--- config.mk ---
export PLATFORM = ihp-sg13g2
export DESIGN_NAME = serial_subtractor_16bits
export DESIGN_NICKNAME = d
export VERILOG_FILES = /design/src/rtl/serial_subtractor_16bits.sv
export SDC_FILE = /design/constraint.sdc
export NUM_CORES = 1
export LEC_CHECK = 0
export BUFFER_PORTS_ARGS = -buffer_cell sg13g2_buf_4
export CORE_ASPECT_RATIO = 0.7
export CORE_UTILIZATION = 35
export CTS_BUF_LIST = sg13g2_buf_4
export CTS_CLUSTER_DIAMETER = 60
export CTS_CLUSTER_SIZE = 4
export DETAILED_ROUTE_END_ITERATION = 8
export HOLD_SLACK_MARGIN = 0.05
export SLEW_MARGIN = 0
export SYNTH_ARGS = -nofsm -noshare
export SYNTH_HDL_FRONTEND = slang
export SYNTH_SLANG_ARGS = --single-unit
--- constraint.sdc ---
create_clock -name clk -period 1.45 [get_ports clk]
set_input_delay 0.145 -clock clk [delete_from_list [all_inputs] [get_ports clk]]
set_output_delay 0.145 -clock clk [all_outputs]
set_load 0.005 [all_outputs]
--- src/rtl/serial_subtractor_16bits.sv ---
// serial_subtractor_16bits: bit-serial a - b - b_in, LSB first, with borrow, overflow and zero flags
module serial_subtractor_16bits #(
  parameter int WIDTH = 16,
  parameter int CNT_W = 5
) (
  input  logic             clk,
  input  logic             rst,
  input  logic             start,
  input  logic [WIDTH-1:0] a,
  input  logic [WIDTH-1:0] b,
  input  logic             b_in,
  output logic             busy,
  output logic             done,
  output logic [WIDTH-1:0] diff,
  output logic             b_out,
  output logic             ovf,
  output logic             zero
);
  typedef enum logic [1:0] {IDLE, RUN, DONE} state_t;
  state_t           state;
  logic [WIDTH-1:0] a_sh, b_sh, d_sh, d_next;
  logic [CNT_W-1:0] cnt;
  logic             brw, a_msb, b_msb, d, brw_next;
  always_comb begin
    d        = a_sh[0] ^ b_sh[0] ^ brw;
    brw_next = (~a_sh[0] & b_sh[0]) | (~(a_sh[0] ^ b_sh[0]) & brw);
    d_next   = {d, d_sh[WIDTH-1:1]};
  end
  always_ff @(posedge clk) begin
    if (rst) begin
      state <= IDLE;
      busy  <= 1'b0;
      done  <= 1'b0;
      diff  <= '0;
      b_out <= 1'b0;
      ovf   <= 1'b0;
      zero  <= 1'b0;
      a_sh  <= '0;
      b_sh  <= '0;
      d_sh  <= '0;
      brw   <= 1'b0;
      cnt   <= '0;
      a_msb <= 1'b0;
      b_msb <= 1'b0;
    end else begin
      case (state)
        IDLE: if (start) begin
          state <= RUN;
          busy  <= 1'b1;
          a_sh  <= a;
          b_sh  <= b;
          brw   <= b_in;
          cnt   <= '0;
          a_msb <= a[WIDTH-1];
          b_msb <= b[WIDTH-1];
        end
        RUN: begin
          a_sh <= a_sh >> 1;
          b_sh <= b_sh >> 1;
          d_sh <= d_next;
          brw  <= brw_next;
          cnt  <= cnt + 1'b1;
          if (cnt == CNT_W'(WIDTH - 1)) begin
            state <= DONE;
            done  <= 1'b1;
            diff  <= d_next;
            b_out <= brw_next;
            ovf   <= (a_msb != b_msb) && (d != a_msb);
            zero  <= d_next == '0;
          end
        end
        default: begin
          state <= IDLE;
          busy  <= 1'b0;
          done  <= 1'b0;
        end
      endcase
    end
  end
endmodule

==> flow_summary.ini, run 1 <==
[final_layout]
multiInputGateArea_um2 = 2720
drive_gt1_share_pct = 17.6
stdcell_area_um2 = 8580
syn_to_final_growth_pct = 25.5
nFillCells = 1145
regArea_um2 = 3820
nets = 599
n_antenna_cell = 0

[sta]
fin_tns_setup_ns = 0
fin_skew_ns = 0.00650
fin_crit_sh_pct = 89.2
hold_viol = 0
maxSlewViolCount = 0
max_freq_ghz = 0.773
drv_fanout = 1
rsz0062_at_grt = no
fin_crit_ns = 1.29
setup_viol = 0
max-slew-margin-rel_pct = 86.9
tightest_slew_ns = 0.328

[floorplanning]
fp.coreArea_um2 = 18900
die_area_um2 = 30700
nWellTaps = 0
initial_core_util_pct = 36.2
die_w_um = 202
rows = 30
die_h_um = 152
io_pins = 57

[critical_path]
worst_ep_arrival_time_ns = 1.44
cp-end-kind = flop
critPathKind = flop to flop
required_ns = 1.59
cp-start-kind = flop
crit_fanout = 8

[power_and_ir_drop]
power_density_nw_per_um2 = 501
vdd_drop_max_mv = 11.2
leakage_nw = 683

[flow_run]
maxCapViolCount = 0

[clocking]
cts_setup_buffers = 0
clkTransAtPathRegs_ns = 0.04
cts_root_buf = buf_4
clockBufferDepth = 2
cts_resized = 0
htreeDepth = 4
clock_latency_ns = 0.29
cts_made_buffers = 17
cts_tree = done
cts.sinks = 78

[global_routing]
antenna_found_initial = 0
grt_usage_pct = 5.56
grt-ovfl-total = 0
first_global_vias = 3209
grt_max_degree = 17
grt_first_pass_wirelength_um = 19900

[route]
wl_metal3_um = 5540
drc = 0
route.metal4.wl_um = 75
antenna_left = 0
via_count = 2896
drt_pass1_iterations = 4
drtIter0Drc = 113
routedWlPerCell_um = 21.3
viasPerCell = 5.14
metal2Wirelength_um = 6400
finalWirelength_um = 12000

[status]
status = finished with violations
violations = fanout limit

[synthesis]
synthFlopType = dfrbpq_1
yosysMostFrequentCell = dfrbpq_1
synth_area_leaders = dfrbpq_1, mux2_1, nor2_1, nand2_1, nor3_1
synth-seq-cells = 78
ys_types = 26
yosysSeqAreaShare_pct = 55.9
syn_area_per_cell_um2 = 17.4
postSynthCellCount = 394
yosys.area.top_type = dfrbpq_1
synth_common_cells = dfrbpq_1, nor2_1, nand2_1
yosys_warnings = 1
yosysTopAreaCellShare_pct = 55.9
syn_area_um2 = 6840

[place]
dp_hpwl_um = 9410
gp_congestion = 0.471
io_buffers = 56
dpl_cell_area_um2 = 8270

[hold_path]
min_path_type = input port to flop
## stage by stage
step	total power, mW	instances	hold WS (ns)	utilization [%]	setup slack, ns
final	4.30	563	0.0936	45.4	0.156
after global placement	3.41	541	0.279	43.8	0.171
after detailed placement	3.42	541	0.281	43.8	0.164
after floorplan	3.30	471	0.263	-	0.377
after CTS	4.33	562	0.0503	45.3	0.145
after global routing	4.46	563	0.0755	45.4	0.0221
## registers in the layout, indices dropped and copies added (netlist names), 2 cells and up
register,count
a_sh,16
b_sh,16
cnt,5
d_sh,15
diff,16
state,2
## power by group
| group | total [mW] | switching [mW] | internal, mW |
|---|---|---|---|
| clock network | 0.912 | 0.480 | 0.431 |
| registers | 3.04 | 0.0343 | 3.01 |
| logic | 0.348 | 0.175 | 0.172 |
## critical path, cell delays in order (launching register included)
cell	delay, ns
dfrbpq_1	0.20
buf_1	0.13
o21ai_1	0.30
buf_2	0.20
buf_2	0.15
nor2_1	0.06
nor3_1	0.11
## layout make-up
type / instances / share of cell area, %
inverter: 5 / 0.317
tie: 78 / 6.60
sequential: 78 / 44.5
clock inverter: 2 / 0.127
timing repair buffer: 101 / 13.8
multi-input combinational: 282 / 31.7
clock buffer: 17 / 2.88
## cells by family (layout without fill, tap and decap cells)
kind of cell / count (synthesis) / after routing / synth area share, %
XOR/XNOR: 4 / 4 / 0.849
flip-flops: 78 / 78 / 55.9
buffers and inverters: 33 / 125 / 4.22
other: 1 / 78 / 0.106
multiplexers: 31 / 31 / 8.23
AND/OR/NAND/NOR: 198 / 198 / 23.5
AO/OA/AOI/OAI: 49 / 49 / 7.24
## worst paths after layout
kind / from / to / depth (start not counted) / slack, ns
max: state[0] / a_sh[1] / 6 / 0.16
min: b_in / brw / 3 / 0.09
max reg2reg: state[0] / a_sh[1] / 6 / 0.16
min reg2reg: done / done / 2 / 0.29
## layer usage
metal	global-route usage (%)	vias to the layer above	share of wire, %
Metal1	-	1630	-
Metal2	13.0	1248	53
Metal3	9.54	18	46
Metal4	0	0	0.62
Metal5	0	-	0
## timing repair
item	in CTS	in global routing
hold endpoints to repair	4	2
hold buffers	2	1
setup endpoints to repair	0	0
## placed cells by master, fill, tap and decap left out, types with 5 or more instances in the layout
cell type  count
dfrbpq_1      78
tiehi         78
buf_4         74
nor2_1        67
nand2_1       64
nor3_1        39
a21oi_1       34
buf_1         34
mux2_1        31
nand2_2        8
a21oi_2        8
inv_1          7
buf_2          7
o21ai_1        5
(Power assumes the default switching activity.)
==> inputs of run 2 (changes only) <==
- ABC_AREA: default -> 1
- CAP_MARGIN: default -> 25
- SLEW_MARGIN: 0 -> default
==> flow_summary.ini, run 2 <==
[route]
antenna_left = 0
drtIter0Drc = 150
finalWirelength_um = 12300
viasPerCell = 5.25
via_count = 3120
wl_metal3_um = 6080
drt_pass1_iterations = 4
routedWlPerCell_um = 20.8
route.metal4.wl_um = 124
drc = 0
metal2Wirelength_um = 6130

[flow_run]
maxCapViolCount = 0

[final_layout]
largest_registers = a_sh (16), b_sh (16), diff (16)
nets = 630
most-common-layout-cells = dfrbpq_1, tiehi, buf_4
syn_to_final_growth_pct = 26.1
nFillCells = 1138
finalCoreUtilization_pct = 45.3
drive_gt1_share_pct = 13.3
n_antenna_cell = 0

[sta]
rsz0062_at_grt = no
finalWorstSetupSlack_ns = 0.254
max_freq_ghz = 0.836
hold_viol = 0
fin_crit_ns = 1.20
fin_skew_ns = 0.00497
tightest_slew_ns = 0.211
maxSlewViolCount = 0
fin_tns_setup_ns = 0
max-slew-margin-rel_pct = 91.6
setup_viol = 0
drv_fanout = 1
fin_crit_sh_pct = 82.5

[floorplanning]
die_area_um2 = 30300
io_pins = 57
fp.coreArea_um2 = 18700
die_h_um = 151
initial_core_util_pct = 36.0
nWellTaps = 0
die_w_um = 201
rows = 30

[clocking]
cts_tree = done
cts_setup_buffers = 0
cts_root_buf = buf_4
clockBufferDepth = 2
cts.sinks = 78
clock_latency_ns = 0.29
cts_made_buffers = 17
htreeDepth = 4
clkTransAtPathRegs_ns = 0.04

[place]
gp_congestion = 0.477
pre_cts_slack_ns = 0.251
io_buffers = 56
dp_hpwl_um = 9550

[synthesis]
yosys.area.top_type = dfrbpq_1
ys_types = 23
syn_area_um2 = 6730
synthFlopType = dfrbpq_1
syn_area_per_cell_um2 = 15.9
yosysTopAreaCellShare_pct = 56.8
synth_area_leaders = dfrbpq_1, nand2b_1, nand3_1, a21oi_1, o21ai_1
postSynthCellCount = 424
synth_common_cells = dfrbpq_1, nand2b_1, nand3_1
yosys_warnings = 1
synth-seq-cells = 78
yosysMostFrequentCell = dfrbpq_1
yosysSeqAreaShare_pct = 56.8

[critical_path]
rr_worst_depth = 8
worst_ep_arrival_time_ns = 1.36
critPathKind = flop to flop
r2r_slack_ns = 0.25
required_ns = 1.61
crit_fanout = 8
cp-end-kind = flop
cp-start-kind = flop

[global_routing]
grt_first_pass_wirelength_um = 19500
grt_usage_pct = 5.75
first_global_vias = 3277
grt_max_degree = 17
antenna_found_initial = 0
grt-ovfl-total = 0

[hold_path]
min_path_type = input port to flop
holdPathStages = 3

[status]
violations = fanout limit
status = finished with violations

[power_and_ir_drop]
power_density_nw_per_um2 = 514
leakage_nw = 679
vdd_drop_max_mv = 5.33
==> run 2: cell families (layout without fill, tap and decap cells) <==
family / count (synthesis) / in the layout / share of synthesized area, %
AND/OR/NAND/NOR: 192 / 192 / 24.3
AO/OA/AOI/OAI: 91 / 91 / 12.3
flip-flops: 78 / 78 / 56.8
buffers and inverters: 61 / 154 / 6.31
other: 1 / 78 / 0.108
XOR/XNOR: 1 / 1 / 0.216
==> run 2: final timing paths <==
| path | from | end |
|---|---|---|
| setup / recovery | state[0] | b_sh[6] |
| hold reg to reg | diff[0] | diff[0] |
| hold / removal | b_in | brw |
| setup reg to reg | state[0] | b_sh[6] |
==> run 2: worst max-delay path: stages (launching register included) <==
cell	delay, ns
dfrbpq_1	0.21
inv_2	0.04
nor2_2	0.08
inv_1	0.12
buf_1	0.20
buf_1	0.19
nand2b_1	0.08
nand3_1	0.08
a21oi_1	0.07
==> run 2: layout make-up <==
class	instances	area (um2)	share of cell area (%)
sequential	78	3820	45.0
multi-input combinational	284	2480	29.2
timing repair buffer	103	1180	13.9
tie	78	566	6.67
clock buffer	17	247	2.91
inverter	32	181	2.14
clock inverter	2	10.9	0.128
==> run 2: stage by stage <==
stage          std cells  cell area (um2)  hold slack, ns  power, mW
3_5_place_dp         572             8180           0.284       3.49
3_3_place_gp         572             8180           0.286       3.48
2_1_floorplan        501             7290           0.259       3.35
6_report             594             8490          0.0826       4.36
4_1_cts              592             8460          0.0526       4.39
5_1_grt              594             8490          0.0809       4.55
==> run 2: layer usage <==
metal	vias up	global-route usage [%]	part of all wire [%]
Metal1	1717	-	-
Metal2	1358	12.8	50
Metal3	45	10.4	49
Metal4	0	0	1.0
Metal5	-	0	0
==> run 2: power by group <==
group / total (mW) / internal (mW) / switching, mW
clock: 0.899 / 0.431 / 0.468
combinational: 0.383 / 0.175 / 0.208
sequential: 3.08 / 3.04 / 0.0400
total: 4.36 / 3.64 / 0.716
==> run 2: repair_timing <==
action / in CTS / in global routing
gates resized for setup: 0 / 0
hold buffers: 1 / 2
endpoints found under the setup margin: 0 / 0
endpoints found under the hold margin: 5 / 2
==> inputs of run 3 (changes only) <==
- clock period: 1.45 -> 1.2 ns (I/O delays scaled with it)
==> flow_summary.ini, run 3 (synthesis gave the netlist of run 2 again) <==
[status]
status = finished with violations
violations = fanout limit

[power_and_ir_drop]
power_density_nw_per_um2 = 614
power_mw = 5.29
leakage_nw = 667
vdd_drop_max_mv = 5.78

[global_routing]
first_global_vias = 3242
antenna_found_initial = 0
grt-ovfl-total = 0
grt_usage_pct = 5.75
grt_first_pass_wirelength_um = 19800
grt_max_degree = 17

[critical_path]
cp-end-kind = flop
path_cells = inv_2 -> nor2_2 -> buf_2 -> buf_1 -> buf_1 -> nand2b_1 -> nand3_1 -> a21oi_1
critPathKind = flop to flop
cp-start-kind = flop
worst_ep_arrival_time_ns = 1.25
crit_fanout = 7
slowest_delay_ns = 0.21
required_ns = 1.37
cpMostUsedCell = buf_1
slowest_stage = dfrbpq_1

[sta]
setup_viol = 0
hold_viol = 0
fin_crit_sh_pct = 90.6
finalWorstSetupSlack_ns = 0.113
fin_crit_ns = 1.09
rsz0062_at_grt = no
holdWs_ns = 0.0867
drv_fanout = 1
fin_skew_ns = 0.00515
max_freq_ghz = 0.920
tightest_slew_ns = 0.181
fin_tns_setup_ns = 0
maxSlewViolCount = 0
max-slew-margin-rel_pct = 92.8

[route]
routedWlPerCell_um = 20.4
drtIter0Drc = 158
antenna_left = 0
finalWirelength_um = 12300
drt_pass1_iterations = 4
drc = 0
viasPerCell = 5.07
via_count = 3047

[floorplanning]
die_area_um2 = 30300
fp.coreArea_um2 = 18700
nWellTaps = 0
initial_core_util_pct = 36.0
die_w_um = 201
die_h_um = 151
io_pins = 57
rows = 30

[clocking]
cts_made_buffers = 17
cts.sinks = 78
clkTransAtPathRegs_ns = 0.05
cts_tree = done
htreeDepth = 4
clock_latency_ns = 0.29
cts_root_buf = buf_4
clockBufferDepth = 2

[final_layout]
most-common-layout-cells = dfrbpq_1, tiehi, buf_4
finalCoreUtilization_pct = 46.0
regArea_um2 = 3820
n_antenna_cell = 0
largest_registers = a_sh (16), b_sh (16), diff (16)
syn_to_final_growth_pct = 27.9
multiInputGateArea_um2 = 2490
stdcell_area_um2 = 8610
final_cells = 601
drive_gt1_share_pct = 16.5
nets = 637
nFillCells = 1155

[place]
gp_congestion = 0.479
dpl_cell_area_um2 = 8260
pre_cts_slack_ns = 0.0481
dp_cells = 576
dp_hpwl_um = 9640
io_buffers = 56

[flow_run]
maxCapViolCount = 0

[hold_path]
min_path_type = input port to flop
run 3: what timing repair did:
| item | 4_1_cts | 5_1_grt |
|---|---|---|
| setup buffers | 0 | 2 |
| hold buffers | 3 | 1 |
| endpoints found under the setup margin | 0 | 23 |
| endpoints found under the hold margin | 8 | 1 |
| gates resized for setup | 0 | 8 |
run 3: path summary, 6_finish.rpt:
| check | start | cells after the start | end | slack, ns |
|---|---|---|---|---|
| min | a[5] | 4 | a_sh[5] | 0.09 |
| max reg2reg | state[0] | 8 | b_sh[5] | 0.11 |
| min reg2reg | diff[0] | 2 | diff[0] | 0.29 |
| max | state[0] | 8 | b_sh[5] | 0.11 |
run 3: critical path, delay by kind of cell, from the launching register on:
kind / cells / cell delay, ns
compound gates: 1 / 0.06
buf+inv: 4 / 0.49
simple gates: 3 / 0.22
flops: 1 / 0.21
run 3: power by group:
part	internal [mW]	switching (mW)	total (mW)
clock	0.520	0.569	1.09
combinational	0.228	0.253	0.481
sequential	3.67	0.0484	3.72
total	4.42	0.870	5.29
run 3: layout make-up:
| class | count | share of cell area [%] |
|---|---|---|
| repair buffers | 110 | 15.1 |
| inverters | 32 | 2.13 |
| flip-flops and latches | 78 | 44.4 |
| clock inverters | 2 | 0.126 |
| clock buffers | 17 | 2.86 |
| tie cells | 78 | 6.57 |
| multi-input cells | 284 | 28.9 |
run 3: layer usage:
| metal | track usage [%] | wire length [um] | vias to the layer above |
|---|---|---|---|
| Metal5 | 0 | 0 | - |
| Metal4 | 0 | 79 | 0 |
| Metal3 | 9.92 | 5760 | 11 |
| Metal2 | 13.4 | 6430 | 1311 |
| Metal1 | - | - | 1725 |
